--- config.mk ---
export PLATFORM = ihp-sg13g2
export DESIGN_NAME = mem_access_unit
export DESIGN_NICKNAME = d
export VERILOG_FILES = /design/src/rtl/mem_access_unit.sv
export SDC_FILE = /design/constraint.sdc
export NUM_CORES = 1
export LEC_CHECK = 0
export BUFFER_PORTS_ARGS = -buffer_cell sg13g2_buf_4
export CAP_MARGIN = 10
export CORE_ASPECT_RATIO = 0.5
export CORE_MARGIN = 20
export CORE_UTILIZATION = 48
export CTS_CLUSTER_DIAMETER = 80
export DETAILED_ROUTE_END_ITERATION = 8
export GPL_TIMING_DRIVEN = 0
export PLACE_DENSITY_LB_ADDON = 0.05
export RECOVER_POWER = 50
export SETUP_SLACK_MARGIN = 0.15
export SLEW_MARGIN = 5
export SYNTH_ARGS = -nofsm -noshare
export SYNTH_HDL_FRONTEND = slang
export SYNTH_SLANG_ARGS = --single-unit
--- constraint.sdc ---
create_clock -name clk -period 2.48 [get_ports clk]
set_input_delay 0.248 -clock clk [delete_from_list [all_inputs] [get_ports clk]]
set_output_delay 0.248 -clock clk [all_outputs]
set_load 0.02 [all_outputs]
--- src/rtl/mem_access_unit.sv ---
// ---------------------------------------------------------------------------
// mem_access_unit
//
// MEM-stage consumer of the EX/MEM pipeline register. A load or store coming
// out of EX is turned into a single req/gnt/rvalid transaction on the data
// bus. Store data is replicated across byte lanes with matching byte
// enables; load data is shifted down from its lane and sign- or
// zero-extended. Writeback outputs are registered. While a bus access is
// outstanding the upstream pipeline is frozen through stall_req.
//
// Ports
//   clk, rst       clock, asynchronous active-high reset
//   rd_in          ALU result: address for load/store, writeback data otherwise
//   rd_en_in       writeback enable of the instruction in EX/MEM
//   rd_addr_in     destination register of the instruction in EX/MEM
//   load_flag_in   one-hot {LHU,LBU,LW,LH,LB}, 0 = no load
//   store_flag_in  one-hot {SW,SH,SB}, 0 = no store
//   store_data_in  rs2 value for stores
//   mem_req        bus request, held until mem_gnt
//   mem_we         1 = write transaction
//   mem_addr       word-aligned bus address
//   mem_be         byte enables
//   mem_wdata      lane-replicated store data
//   mem_gnt        request accepted this cycle
//   mem_rvalid     read data valid
//   mem_rdata      read data word
//   wb_data        registered writeback data
//   wb_en          registered writeback enable
//   wb_addr        registered writeback register
//   stall_req      freeze upstream while an access is in flight
//   misalign_exc   one-cycle pulse: misaligned access, no bus activity
//   bus_err        one-cycle pulse: access aborted by timeout
// ---------------------------------------------------------------------------
module mem_access_unit #(
  parameter int XLEN    = 32,
  parameter int REG_AW  = 5,
  parameter int TIMEOUT = 255,
  parameter int TO_W    = 8
) (
  input  logic              clk,
  input  logic              rst,
  input  logic [XLEN-1:0]   rd_in,
  input  logic              rd_en_in,
  input  logic [REG_AW-1:0] rd_addr_in,
  input  logic [4:0]        load_flag_in,
  input  logic [2:0]        store_flag_in,
  input  logic [XLEN-1:0]   store_data_in,
  output logic              mem_req,
  output logic              mem_we,
  output logic [XLEN-1:0]   mem_addr,
  output logic [3:0]        mem_be,
  output logic [XLEN-1:0]   mem_wdata,
  input  logic              mem_gnt,
  input  logic              mem_rvalid,
  input  logic [XLEN-1:0]   mem_rdata,
  output logic [XLEN-1:0]   wb_data,
  output logic              wb_en,
  output logic [REG_AW-1:0] wb_addr,
  output logic              stall_req,
  output logic              misalign_exc,
  output logic              bus_err
);

  typedef enum logic [1:0] {
    IDLE   = 2'd0,
    REQ    = 2'd1,
    WAIT_R = 2'd2,
    DONE   = 2'd3
  } state_t;

  state_t state;
  state_t next_state;

  // Decoded operation of the instruction currently presented by EX/MEM
  logic is_lb, is_lh, is_lw, is_lbu, is_lhu;
  logic is_sb, is_sh, is_sw;
  logic is_load, is_store, is_mem;
  logic misaligned;
  logic start_access;

  // Lane-formatted request for the presented instruction
  logic [3:0]      be_next;
  logic [XLEN-1:0] wdata_next;

  // Request latched for the duration of the access
  logic [XLEN-1:0]   addr_q;
  logic [3:0]        be_q;
  logic [XLEN-1:0]   wdata_q;
  logic              we_q;
  logic [4:0]        ld_kind_q;
  logic [1:0]        off_q;
  logic [REG_AW-1:0] rd_addr_q;
  logic              rd_en_q;

  logic [TO_W-1:0] to_cnt;
  logic            timeout_hit;

  logic [XLEN-1:0] rdata_shifted;
  logic [XLEN-1:0] load_ext;

  logic wb_en_q;
  logic misalign_q;
  logic bus_err_q;

  // Flags are expected one-hot, but a malformed encoding must still decode
  // to exactly one operation: lowest set bit wins and any load outranks any
  // store.
  always_comb begin
    is_lb  = 1'b0;
    is_lh  = 1'b0;
    is_lw  = 1'b0;
    is_lbu = 1'b0;
    is_lhu = 1'b0;
    is_sb  = 1'b0;
    is_sh  = 1'b0;
    is_sw  = 1'b0;
    if (load_flag_in[0])       is_lb  = 1'b1;
    else if (load_flag_in[1])  is_lh  = 1'b1;
    else if (load_flag_in[2])  is_lw  = 1'b1;
    else if (load_flag_in[3])  is_lbu = 1'b1;
    else if (load_flag_in[4])  is_lhu = 1'b1;
    else if (store_flag_in[0]) is_sb  = 1'b1;
    else if (store_flag_in[1]) is_sh  = 1'b1;
    else if (store_flag_in[2]) is_sw  = 1'b1;
  end

  assign is_load  = is_lb | is_lh | is_lw | is_lbu | is_lhu;
  assign is_store = is_sb | is_sh | is_sw;
  assign is_mem   = is_load | is_store;

  assign misaligned = ((is_lh | is_lhu | is_sh) & rd_in[0]) |
                      ((is_lw | is_sw) & (rd_in[1:0] != 2'b00));

  assign start_access = is_mem & ~misaligned;

  // Byte enables follow the access width for loads as well as stores so the
  // bus sees which lanes the load actually consumes.
  always_comb begin
    be_next    = 4'b0000;
    wdata_next = '0;
    if (is_sb || is_lb || is_lbu) begin
      be_next    = 4'b0001 << rd_in[1:0];
      wdata_next = {4{store_data_in[7:0]}};
    end else if (is_sh || is_lh || is_lhu) begin
      be_next    = rd_in[1] ? 4'b1100 : 4'b0011;
      wdata_next = {2{store_data_in[15:0]}};
    end else if (is_sw || is_lw) begin
      be_next    = 4'b1111;
      wdata_next = store_data_in;
    end
    if (!is_store) begin
      wdata_next = '0;
    end
  end

  assign timeout_hit = (to_cnt == TO_W'(TIMEOUT));

  // Load data extraction from the lane selected by the latched byte offset
  assign rdata_shifted = mem_rdata >> {off_q, 3'b000};

  always_comb begin
    load_ext = rdata_shifted;
    if (ld_kind_q[0])      load_ext = {{24{rdata_shifted[7]}}, rdata_shifted[7:0]};
    else if (ld_kind_q[1]) load_ext = {{16{rdata_shifted[15]}}, rdata_shifted[15:0]};
    else if (ld_kind_q[2]) load_ext = mem_rdata;
    else if (ld_kind_q[3]) load_ext = {24'h000000, rdata_shifted[7:0]};
    else if (ld_kind_q[4]) load_ext = {16'h0000, rdata_shifted[15:0]};
  end

  // FSM state register
  always_ff @(posedge clk or posedge rst) begin
    if (rst) begin
      state <= IDLE;
    end else begin
      state <= next_state;
    end
  end

  // FSM next-state logic; the timeout abort takes priority over a late
  // gnt/rvalid arriving in the same cycle.
  always_comb begin
    next_state = state;
    case (state)
      IDLE: begin
        if (start_access) next_state = REQ;
      end
      REQ: begin
        if (timeout_hit)  next_state = IDLE;
        else if (mem_gnt) next_state = we_q ? DONE : WAIT_R;
      end
      WAIT_R: begin
        if (timeout_hit)     next_state = IDLE;
        else if (mem_rvalid) next_state = DONE;
      end
      DONE: begin
        next_state = IDLE;
      end
      default: begin
        next_state = IDLE;
      end
    endcase
  end

  // FSM outputs. In the abort cycle both the request and the stall drop so
  // the upstream pipeline moves past the failed instruction instead of
  // re-issuing it from IDLE. Stall is also masked during reset so every
  // output is quiet while rst is held.
  always_comb begin
    mem_req   = 1'b0;
    mem_we    = 1'b0;
    stall_req = 1'b0;
    case (state)
      IDLE: begin
        stall_req = start_access;
      end
      REQ: begin
        mem_req   = ~timeout_hit;
        mem_we    = we_q & ~timeout_hit;
        stall_req = ~timeout_hit;
      end
      WAIT_R: begin
        stall_req = ~timeout_hit;
      end
      DONE: begin
        stall_req = 1'b0;
      end
      default: begin
        stall_req = 1'b0;
      end
    endcase
    if (rst) begin
      stall_req = 1'b0;
    end
  end

  assign mem_addr  = addr_q;
  assign mem_be    = be_q;
  assign mem_wdata = wdata_q;

  // Wait counter: restarts on every state change, so it measures the time
  // spent in the current waiting state only.
  always_ff @(posedge clk or posedge rst) begin
    if (rst) begin
      to_cnt <= '0;
    end else if (next_state != state) begin
      to_cnt <= '0;
    end else if ((state == REQ || state == WAIT_R) && !timeout_hit) begin
      to_cnt <= to_cnt + TO_W'(1);
    end
  end

  // Request latch, captured once when an aligned access leaves IDLE
  always_ff @(posedge clk or posedge rst) begin
    if (rst) begin
      addr_q    <= '0;
      be_q      <= 4'b0000;
      wdata_q   <= '0;
      we_q      <= 1'b0;
      ld_kind_q <= 5'b00000;
      off_q     <= 2'b00;
      rd_addr_q <= '0;
      rd_en_q   <= 1'b0;
    end else if (state == IDLE && start_access) begin
      addr_q    <= {rd_in[XLEN-1:2], 2'b00};
      be_q      <= be_next;
      wdata_q   <= wdata_next;
      we_q      <= is_store;
      ld_kind_q <= {is_lhu, is_lbu, is_lw, is_lh, is_lb};
      off_q     <= rd_in[1:0];
      rd_addr_q <= rd_addr_in;
      rd_en_q   <= rd_en_in;
    end
  end

  // Writeback and exception pulses. Non-memory ops pass straight through
  // from IDLE; a load retires its data on the rvalid edge so it is visible
  // in DONE; everything else leaves wb_en low.
  always_ff @(posedge clk or posedge rst) begin
    if (rst) begin
      wb_data    <= '0;
      wb_en_q    <= 1'b0;
      wb_addr    <= '0;
      misalign_q <= 1'b0;
      bus_err_q  <= 1'b0;
    end else begin
      misalign_q <= (state == IDLE) && is_mem && misaligned;
      bus_err_q  <= (state == REQ || state == WAIT_R) && timeout_hit;
      wb_en_q    <= 1'b0;
      case (state)
        IDLE: begin
          if (!is_mem) begin
            wb_data <= rd_in;
            wb_en_q <= rd_en_in;
            wb_addr <= rd_addr_in;
          end
        end
        WAIT_R: begin
          if (mem_rvalid && !timeout_hit) begin
            wb_data <= load_ext;
            wb_en_q <= rd_en_q;
            wb_addr <= rd_addr_q;
          end
        end
        default: begin
          wb_en_q <= 1'b0;
        end
      endcase
    end
  end

  assign wb_en        = wb_en_q;
  assign misalign_exc = misalign_q;
  assign bus_err      = bus_err_q;

endmodule

==> flow_metrics.env, run 1 <==
export IMPL_status="finished with violations"
export IMPL_violations="max-fanout violations"
export IMPL_synth_most_common_cell="dfrbpq_1"
export IMPL_nets=1142
export IMPL_yosysWarnings=1
export IMPL_synth_common_cells="130 x dfrbpq_1, 81 x a21oi_1, 68 x o21ai_1"
export IMPL_synth_area_leaders="dfrbpq_1 52%, a21oi_1 6.0%, mux2_1 5.9%, o21ai_1 5.0%, nand2b_1 3.4%"
export IMPL_ant_nets=0
export IMPL_io_pins=225
export IMPL_die_w_um=265.6
export IMPL_power_mw=9.560
export IMPL_critPathMaxFanout=8
export IMPL_vias=6283
export IMPL_drv_slew=0
export IMPL_yosys_area_top_type="dfrbpq_1"
export IMPL_worstSetupPathType="reg2out"
export IMPL_relSlewSlack_pct=86.76
export IMPL_seq_area_um2=6369
export IMPL_overflow=0
export IMPL_nWellTaps=0
export IMPL_syn_area_um2=12220
export IMPL_worstPathCellList="buf_2 > nor2_1 > nand2_1 > a221oi_1 > buf_4 > buf_8 > buf_2 > buf_16 > buf_2 > nor2_1 > nor2_1 > buf_4"
export IMPL_synth_yosys_seq_area_share_pct=52.13
export IMPL_skew_ns=0.007181
export IMPL_ys_flop_type="dfrbpq_1"
export IMPL_power_density_nw_per_um2=572.4
export IMPL_finalWeightedCongestion=0.5513
export IMPL_syn_to_final_growth_pct=36.69
export IMPL_first_pass_iters=4
export IMPL_period_minus_slack_ns=2.144
export IMPL_clockRootBuffer="buf_8"
export IMPL_drc_errors=0
export IMPL_grt_pass1_vias=6609
export IMPL_worstSetupEndpointType="primary output"
export IMPL_final_hold_violation_count=0
export IMPL_grt_max_degree=17
export IMPL_synthCells=694
export IMPL_max_freq_ghz=0.4664
export IMPL_core_region_area_um2=24680
export IMPL_p_sw_share_pct=27.13
export IMPL_start_kind="flip-flop"
export IMPL_worstMarginPinSlew_ns=0.3321
export IMPL_portBuffers=220
export IMPL_drive_gt1_share_pct=22.67
export IMPL_p_leak_nw=637.6
export IMPL_reg2reg_setup_slack_ns=0.75
export IMPL_clk_pin_slew_ns=0.02
export IMPL_irDropWorstVdd_mv=8.091
export IMPL_syn_mean_instance_area_um2=17.61
export IMPL_pwr_share_comb_pct=30.2
export IMPL_setup_viol=0
export IMPL_grt_pass1_wl_mm=48.97
export IMPL_cts_sinks=130
export IMPL_cpPeakStageDelay_ns=0.19
export IMPL_critPathSlowestCell="buf_4"
export IMPL_postCtsSetupBuffers=0
export IMPL_n_antenna_cell=0
export IMPL_hold_path_class="in2reg"
export IMPL_ys_seq_elements=130
export IMPL_tns_ns=0
export IMPL_dieArea_um2=40590
export IMPL_clockPowerShare_pct=28.3
export IMPL_share_seq_of_total_power_pct=41.4
export IMPL_wl_mm=33.31
export IMPL_htreeDepth=5
export IMPL_gr_usage_all_layers_pct=10.64
export IMPL_fin_crit_sh_pct=86.46
export IMPL_required_ns=2.23
export IMPL_critical_path_arrival_ns=1.90
export IMPL_insertion_delay_ns=0.37
export IMPL_netlist_area_leader_share_pct=52.13
export IMPL_cts_made_buffers=49
export IMPL_core_rowCount=29
export IMPL_multiInputGateArea_um2=4953
export IMPL_vias_per_cell=6.112
export IMPL_fp_dieH_um=152.8
export IMPL_critPathBufInv=7
export IMPL_rsz0062_at_grt="no"
export IMPL_internal_power_mw=6.966
export IMPL_n_fill_cell=1189
export IMPL_antenna_found_initial=0
export IMPL_yosys_cell_types_count=33
export IMPL_initial_core_util_pct=49.51
export IMPL_max_cap_viol_count=0
export IMPL_cts_tree="done"
export IMPL_clock_path_buffers=3
export IMPL_drt_initial_drc_count=327
export IMPL_cp_top_family="buffers and inverters"
export IMPL_cts_hold_buf=0
export IMPL_dp_hpwl_mm=26.93
export IMPL_drv_fanout=1
export IMPL_wl_per_cell_um=32.40
export IMPL_p_sw_mw=2.594
[power groups by stage]
stage          registers, mW  logic (mW)  clock network [mW]
3_5_place_dp            4.01        3.18                   0
2_1_floorplan           4.26        1.56                   0
5_1_grt                 4.01        3.13                2.83
3_3_place_gp            4.00        3.02                   0
4_1_cts                 3.99        3.20                2.73
6_report                3.96        2.89                2.71
[routing by layer]
metal	track usage, %	wire length, um	part of all wire [%]	up-vias
Metal2	26.73	18070	54	2950
Metal3	16.61	14260	43	136
Metal1	-	-	-	3197
Metal5	0	0	0	-
Metal4	0.2552	982	2.9	0
[state kept, by name (all words and copies together) (netlist names)]
signal / flops
mem_wdata: 32
wb_data: 32
mem_addr: 30
to_cnt: 8
ld_kind_q: 5
rd_addr_q: 5
wb_addr: 5
mem_be: 4
off_q: 2
state: 2
bus_err: 1
misalign_exc: 1
rd_en_q: 1
wb_en: 1
we_q: 1
[layout by cell type (no fill, tap or decap)]
cell type	instances
buf_1	168
nor2_2	3
and2_1	15
dfrbpq_1	130
nand2_1	38
o21ai_1	68
or3_1	1
buf_2	20
buf_16	17
nor3_1	12
mux2_1	40
nand3_1	10
nor2_1	45
nand2b_1	46
nand4_1	6
a22oi_1	18
or2_1	4
mux4_1	1
buf_8	39
inv_1	31
nor2b_1	15
xor2_1	4
tielo	2
nor4_1	3
nand3b_1	1
a21o_1	32
xnor2_1	3
dlygate4sd2_1	1
a21oi_2	2
buf_4	144
a21oi_1	81
nor3_2	8
a221oi_1	20
[worst paths after layout]
kind | from | end | cells after the start
max in group asynchronous | rst | mem_wdata[15] | 6
min in group asynchronous | rst | wb_addr[4] | 4
max | state[1] | stall_req | 12
max reg2reg | state[1] | wb_data[27] | 10
min reg2reg | wb_data[11] | wb_data[11] | 2
min | rd_en_in | wb_en | 3
[cell families after synthesis]
group	count (synthesis)	share of synthesized area, %
AOI/OAI and AO/OA	221	18.60
xor gates and xnor gates	7	0.8316
buffers and inverters	87	7.188
DFF	130	52.13
muxes	41	6.252
other	1	0.05940
and+or+nand+nor	207	14.94
[worst reg2reg max path, stage delays in order, from the launching register on]
cell and delay [ns]:
dfrbpq_1 0.16, buf_2 0.10, nor2_1 0.12, nand4_1 0.20, buf_4 0.15, buf_1 0.18
nor2b_1 0.12, buf_4 0.11, buf_8 0.09, buf_1 0.17, a221oi_1 0.19
[area by class of cell]
cell class              instances  area share, %
clock inverters                 2        0.06518
plain buffers                  58          4.313
repair buffers                282          17.79
multi-input cells             476          29.66
flip-flops and latches        130          38.13
clock buffers                  49          9.006
tie cells                       2        0.08691
inverters                      29         0.9451
[repair_timing]
item / in CTS / in global routing
endpoints found under the setup margin: 1 / 1
cloned: 0 / 0
gates resized for setup: 1 / 1
[stage by stage]
step | hold WS (ns) | std cells | utilization, % | cell area [um2] | setup slack, ns
5_1_grt | 0.04298 | 1028 | 67.68 | 16700 | 0.1796
4_1_cts | 0.05335 | 1028 | 70.46 | 17390 | 0.2188
2_1_floorplan | 0.2623 | 695 | - | 12230 | 0.8867
3_3_place_gp | 0.2725 | 915 | 62.49 | 15420 | 0.3128
6_report | 0.06622 | 1028 | 67.68 | 16700 | 0.3359
3_5_place_dp | 0.2784 | 977 | 64.31 | 15870 | 0.3154
(Power assumes the default switching activity.)
==> run 2, diff against run 1 <==
==> constraint.sdc (replaced) <==
create_clock -name clk -period 2.48 [get_ports clk]
set_input_delay 0.248 -clock clk [delete_from_list [all_inputs] [get_ports clk]]
set_output_delay 0.248 -clock clk [all_outputs]
set_load 0.01 [all_outputs]
==> flow_metrics.env, run 2 (synthesis gave the netlist of run 1 again) <==
export IMPL_drive_gt1_share_pct=22.67
export IMPL_skew_ns=0.006975
export IMPL_vias_per_cell=6.148
export IMPL_critPathMaxFanout=8
export IMPL_drv_fanout=1
export IMPL_power_density_nw_per_um2=556.2
export IMPL_critical_path_arrival_ns=1.90
export IMPL_dp_hpwl_mm=26.93
export IMPL_die_w_um=265.6
export IMPL_clock_path_buffers=3
export IMPL_htreeDepth=5
export IMPL_violations="max-fanout violations"
export IMPL_max_cap_viol_count=0
export IMPL_hold_path_class="in2reg"
export IMPL_antenna_found_initial=0
export IMPL_clockRootBuffer="buf_8"
export IMPL_setup_viol=0
export IMPL_relSlewSlack_pct=86.66
export IMPL_grt_pass1_wl_mm=48.97
export IMPL_initial_core_util_pct=49.51
export IMPL_start_kind="flip-flop"
export IMPL_cts_made_buffers=49
export IMPL_wl_mm=33.33
export IMPL_drc_errors=0
export IMPL_rsz0062_at_grt="no"
export IMPL_core_region_area_um2=24680
export IMPL_dieArea_um2=40590
export IMPL_drt_initial_drc_count=331
export IMPL_required_ns=2.23
export IMPL_fin_crit_sh_pct=86.48
export IMPL_placed_cells=977
export IMPL_core_rowCount=29
export IMPL_worstSetupEndpointType="primary output"
export IMPL_final_common_cell="buf_4"
export IMPL_finalWeightedCongestion=0.5513
export IMPL_power_mw=9.443
export IMPL_io_pins=225
export IMPL_nWellTaps=0
export IMPL_ant_nets=0
export IMPL_final_cell_mix="144 x buf_4, 130 x buf_1, 130 x dfrbpq_1, 81 x a21oi_1, 68 x o21ai_1"
export IMPL_hold_slack_ns=0.06611
export IMPL_worstMarginPinSlew_ns=0.3345
export IMPL_irDropWorstVdd_mv=8.013
export IMPL_worstSetupPathType="reg2out"
export IMPL_portBuffers=220
export IMPL_p_leak_nw=624.0
export IMPL_cts_tree="done"
export IMPL_cts_hold_buf=0
export IMPL_wl_metal2_mm=18.16
export IMPL_final_hold_violation_count=0
export IMPL_cts_sinks=130
export IMPL_wl_metal4_um=905
export IMPL_seq_area_um2=6369
export IMPL_first_pass_iters=4
export IMPL_nets=1142
export IMPL_fin_util_pct=68.80
export IMPL_fin_cells=1028
export IMPL_tns_ns=0
export IMPL_gr_usage_all_layers_pct=10.64
export IMPL_period_minus_slack_ns=2.145
export IMPL_insertion_delay_ns=0.36
export IMPL_grt_max_degree=17
export IMPL_syn_to_final_growth_pct=38.95
export IMPL_overflow=0
export IMPL_wl_per_cell_um=32.42
export IMPL_n_antenna_cell=0
export IMPL_fp_dieH_um=152.8
export IMPL_grt_pass1_vias=6609
export IMPL_status="finished with violations"
export IMPL_clk_pin_slew_ns=0.02
export IMPL_max_freq_ghz=0.4663
export IMPL_multiInputGateArea_um2=4953
export IMPL_drv_slew=0
export IMPL_wl_metal3_mm=14.24
export IMPL_vias=6320
export IMPL_n_fill_cell=1163
[run 2: cell types whose count changed in the layout (fill, tap and decap cells not counted)]
cell           previous run  this run
buf_1                   168       130
dlygate4sd2_1             1        39
[run 2: final cells by class]
type                    instances  share of cell area (%)
flip-flops and latches        130                   37.51
tie cells                       2                 0.08550
plain buffers                  58                   4.243
clock buffers                  49                   8.860
inverters                      29                  0.9298
repair buffers                282                   19.13
clock inverters                 2                 0.06412
multi-input cells             476                   29.18
[run 2: final timing paths]
| kind | start | end | cells past startpoint | slack (ns) |
|---|---|---|---|---|
| worst min-delay path | rd_en_in | wb_en | 3 | 0.07 |
| min in group asynchronous | rst | wb_addr[4] | 4 | 0.56 |
| max in group asynchronous | rst | mem_wdata[11] | 6 | 1.28 |
| worst min register to register | wb_data[11] | wb_data[11] | 2 | 0.28 |
| worst max-delay path | state[1] | stall_req | 12 | 0.34 |
| worst max register to register | state[1] | wb_data[27] | 10 | 0.74 |
[run 2: metrics by stage]
step	setup slack [ns]	instance area, um2
after floorplan	0.8867	12230
after global placement	0.3128	15420
after detailed placement	0.3239	15870
after CTS	0.2272	17390
after global routing	0.1881	16980
final	0.3352	16980
[run 2: worst max-delay path: stages (launching register included)]
cell and delay (ns):
dfrbpq_1 0.16, buf_2 0.10, nor2_1 0.13, nand2_1 0.11, a221oi_1 0.11, buf_4 0.19, buf_8 0.10, buf_2 0.14
buf_16 0.10, buf_2 0.15, nor2_1 0.07, nor2_1 0.06, buf_4 0.10
[run 2: power breakdown]
| group | switching, mW | internal, mW |
|---|---|---|
| registers | 0.204 | 3.75 |
| clock network | 0.799 | 1.91 |
| logic | 1.39 | 1.39 |
[run 2: repair_timing]
action,in CTS,in global routing
endpoints found under the setup margin,1,1
resized for setup,1,1
setup buffers,0,0
[run 2: layer usage]
metal   GRT usage, %  share of wire [%]  vias to the layer above
Metal5             0              0.075                        -
Metal4        0.2552                2.7                        3
Metal3         16.61                 43                      131
Metal2         26.73                 54                     2991
Metal1             -                  -                     3195
==> run 3, diff against run 2 <==
- PLACE_DENSITY: default -> 0.86
- PLACE_DENSITY_LB_ADDON: 0.05 -> default
==> flow_metrics.env, run 3 (synthesis gave the netlist of run 1 again) <==
export IMPL_insertion_delay_ns=0.37
export IMPL_worstMarginPinSlew_ns=0.3871
export IMPL_overflow=0
export IMPL_critical_path_arrival_ns=1.83
export IMPL_r2r_start="state[1]"
export IMPL_vias_per_cell=6.786
export IMPL_cts_sinks=130
export IMPL_irDropWorstVdd_mv=11.11
export IMPL_first_pass_iters=5
export IMPL_clockRootBuffer="buf_8"
export IMPL_setup_viol=0
export IMPL_cts_hold_buf=0
export IMPL_layout_setup_ws_ns=0.4053
export IMPL_clockPowerShare_pct=28.6
export IMPL_max_cap_viol_count=0
export IMPL_hold_start="rd_en_in"
export IMPL_nWellTaps=0
export IMPL_clk_pin_slew_ns=0.02
export IMPL_wl_metal3_mm=13.27
export IMPL_period_minus_slack_ns=2.075
export IMPL_antenna_found_initial=0
export IMPL_drv_fanout=1
export IMPL_cpMostUsedCell="nor2_1"
export IMPL_setup_worst_path_start="state[1]"
export IMPL_critPathBufInv=6
export IMPL_clock_path_buffers=3
export IMPL_syn_to_final_growth_pct=38.57
export IMPL_wl_mm=36.35
export IMPL_gr_usage_all_layers_pct=11.68
export IMPL_cts_made_buffers=49
export IMPL_max_freq_ghz=0.4820
export IMPL_grt_pass1_wl_mm=53.76
export IMPL_relSlewSlack_pct=84.56
export IMPL_required_ns=2.23
export IMPL_placed_area_um2=15870
export IMPL_n_fill_cell=1083
export IMPL_worstSetupEndpointType="primary output"
export IMPL_hold_path_class="in2reg"
export IMPL_drc_errors=0
export IMPL_postCtsSetupBuffers=0
export IMPL_vias=6976
export IMPL_fin_crit_sh_pct=83.66
export IMPL_cts_tree="done"
export IMPL_final_hold_violation_count=0
export IMPL_p_leak_nw=642.6
export IMPL_drt_initial_drc_count=717
export IMPL_skew_ns=0.006987
export IMPL_internal_power_mw=7.027
export IMPL_core_region_area_um2=24680
export IMPL_stdcell_area_um2=16930
export IMPL_pre_cts_ws_ns=0.5354
export IMPL_cpPeakStageDelay_ns=0.20
export IMPL_p_sw_share_pct=26.16
export IMPL_critPathSlowestCell="buf_1"
export IMPL_fp_dieH_um=152.8
export IMPL_n_antenna_cell=0
export IMPL_status="finished with violations"
export IMPL_initial_core_util_pct=49.51
export IMPL_tns_ns=0
export IMPL_grt_max_degree=17
export IMPL_io_pins=225
export IMPL_fin_util_pct=68.61
export IMPL_drive_gt1_share_pct=22.76
export IMPL_power_density_nw_per_um2=562.2
export IMPL_rsz0062_at_grt="no"
export IMPL_critPathMaxFanout=8
export IMPL_drv_slew=0
export IMPL_start_kind="flip-flop"
export IMPL_post_cts_resize_count=0
export IMPL_dp_hpwl_mm=28.70
export IMPL_grt_pass1_vias=6881
export IMPL_worstPathCellList="buf_2 > nor2_1 > nand2_1 > a221oi_1 > buf_4 > buf_8 > buf_16 > buf_1 > nor2_1 > nor2_1 > buf_4"
export IMPL_nets=1142
export IMPL_ant_nets=0
export IMPL_share_seq_of_total_power_pct=41.7
export IMPL_multiInputGateArea_um2=4953
export IMPL_final_common_cell="buf_4"
export IMPL_finalWeightedCongestion=0.5384
export IMPL_die_w_um=265.6
export IMPL_dieArea_um2=40590
export IMPL_cp_top_family="buffers and inverters"
export IMPL_core_rowCount=29
export IMPL_violations="max-fanout violations"
export IMPL_htreeDepth=5
export IMPL_p_sw_mw=2.490
export IMPL_portBuffers=220
export IMPL_wl_metal4_mm=3.244
export IMPL_pwr_share_comb_pct=29.7
export IMPL_final_cell_mix="147 x buf_4, 138 x buf_1, 130 x dfrbpq_1, 81 x a21oi_1, 68 x o21ai_1"
export IMPL_seq_area_um2=6369
export IMPL_wl_metal2_mm=19.76
export IMPL_wl_per_cell_um=35.36
export IMPL_worstSetupPathType="reg2out"
run 3: changes by cell type in the layout (fill, tap and decap cells not counted):
cell and change:
dlygate4sd2_1 -9, buf_1 +8, buf_4 +3, buf_2 -2
run 3: metrics by stage:
step / cells / power, mW / hold slack (ns)
final: 1028 / 9.518 / 0.06534
after global routing: 1028 / 9.877 / 0.05187
after CTS: 1028 / 9.741 / 0.05091
after detailed placement: 977 / 7.001 / 0.2794
after global placement: 915 / 6.774 / 0.2740
after floorplan: 695 / 5.613 / 0.2623
run 3: tightest hold or removal path, delay by kind of cell:
| family | cells | cell delay [ns] |
|---|---|---|
| AO/OA/AOI/OAI | 1 | 0.05 |
| buffers and inverters | 2 | 0.09 |
run 3: cell type report:
type                       count  share of cell area (%)
buffer                        58                   4.255
clock buffer                  49                   8.884
clock inverter                 2                 0.06430
inverter                      29                  0.9324
multi-input combinational    476                   29.26
sequential                   130                   37.62
tie                            2                 0.08574
timing repair buffer         282                   18.90
run 3: final timing paths:
kind | to | slack (ns) | cells past startpoint
worst max-delay path | stall_req | 0.41 | 11
worst min-delay path | wb_en | 0.07 | 3
worst max register to register | wb_data[26] | 0.58 | 10
worst min register to register | wb_data[15] | 0.28 | 2
max in group asynchronous | mem_wdata[5] | 1.33 | 6
min in group asynchronous | wb_data[9] | 0.59 | 4
run 3: power groups by stage:
stage,registers [mW],logic (mW),clock network [mW]
after floorplan,4.06,1.55,0
after global placement,4.00,2.78,0
after detailed placement,4.01,2.99,0
after CTS,4.00,3.02,2.72
after global routing,4.02,3.03,2.83
final,3.97,2.82,2.72
run 3: metal layers:
layer	vias up	track usage, %	part of all wire (%)
Metal1	3199	-	-
Metal2	3316	31.89	54
Metal3	453	15.34	37
Metal4	8	1.340	8.9
Metal5	-	0	0.20
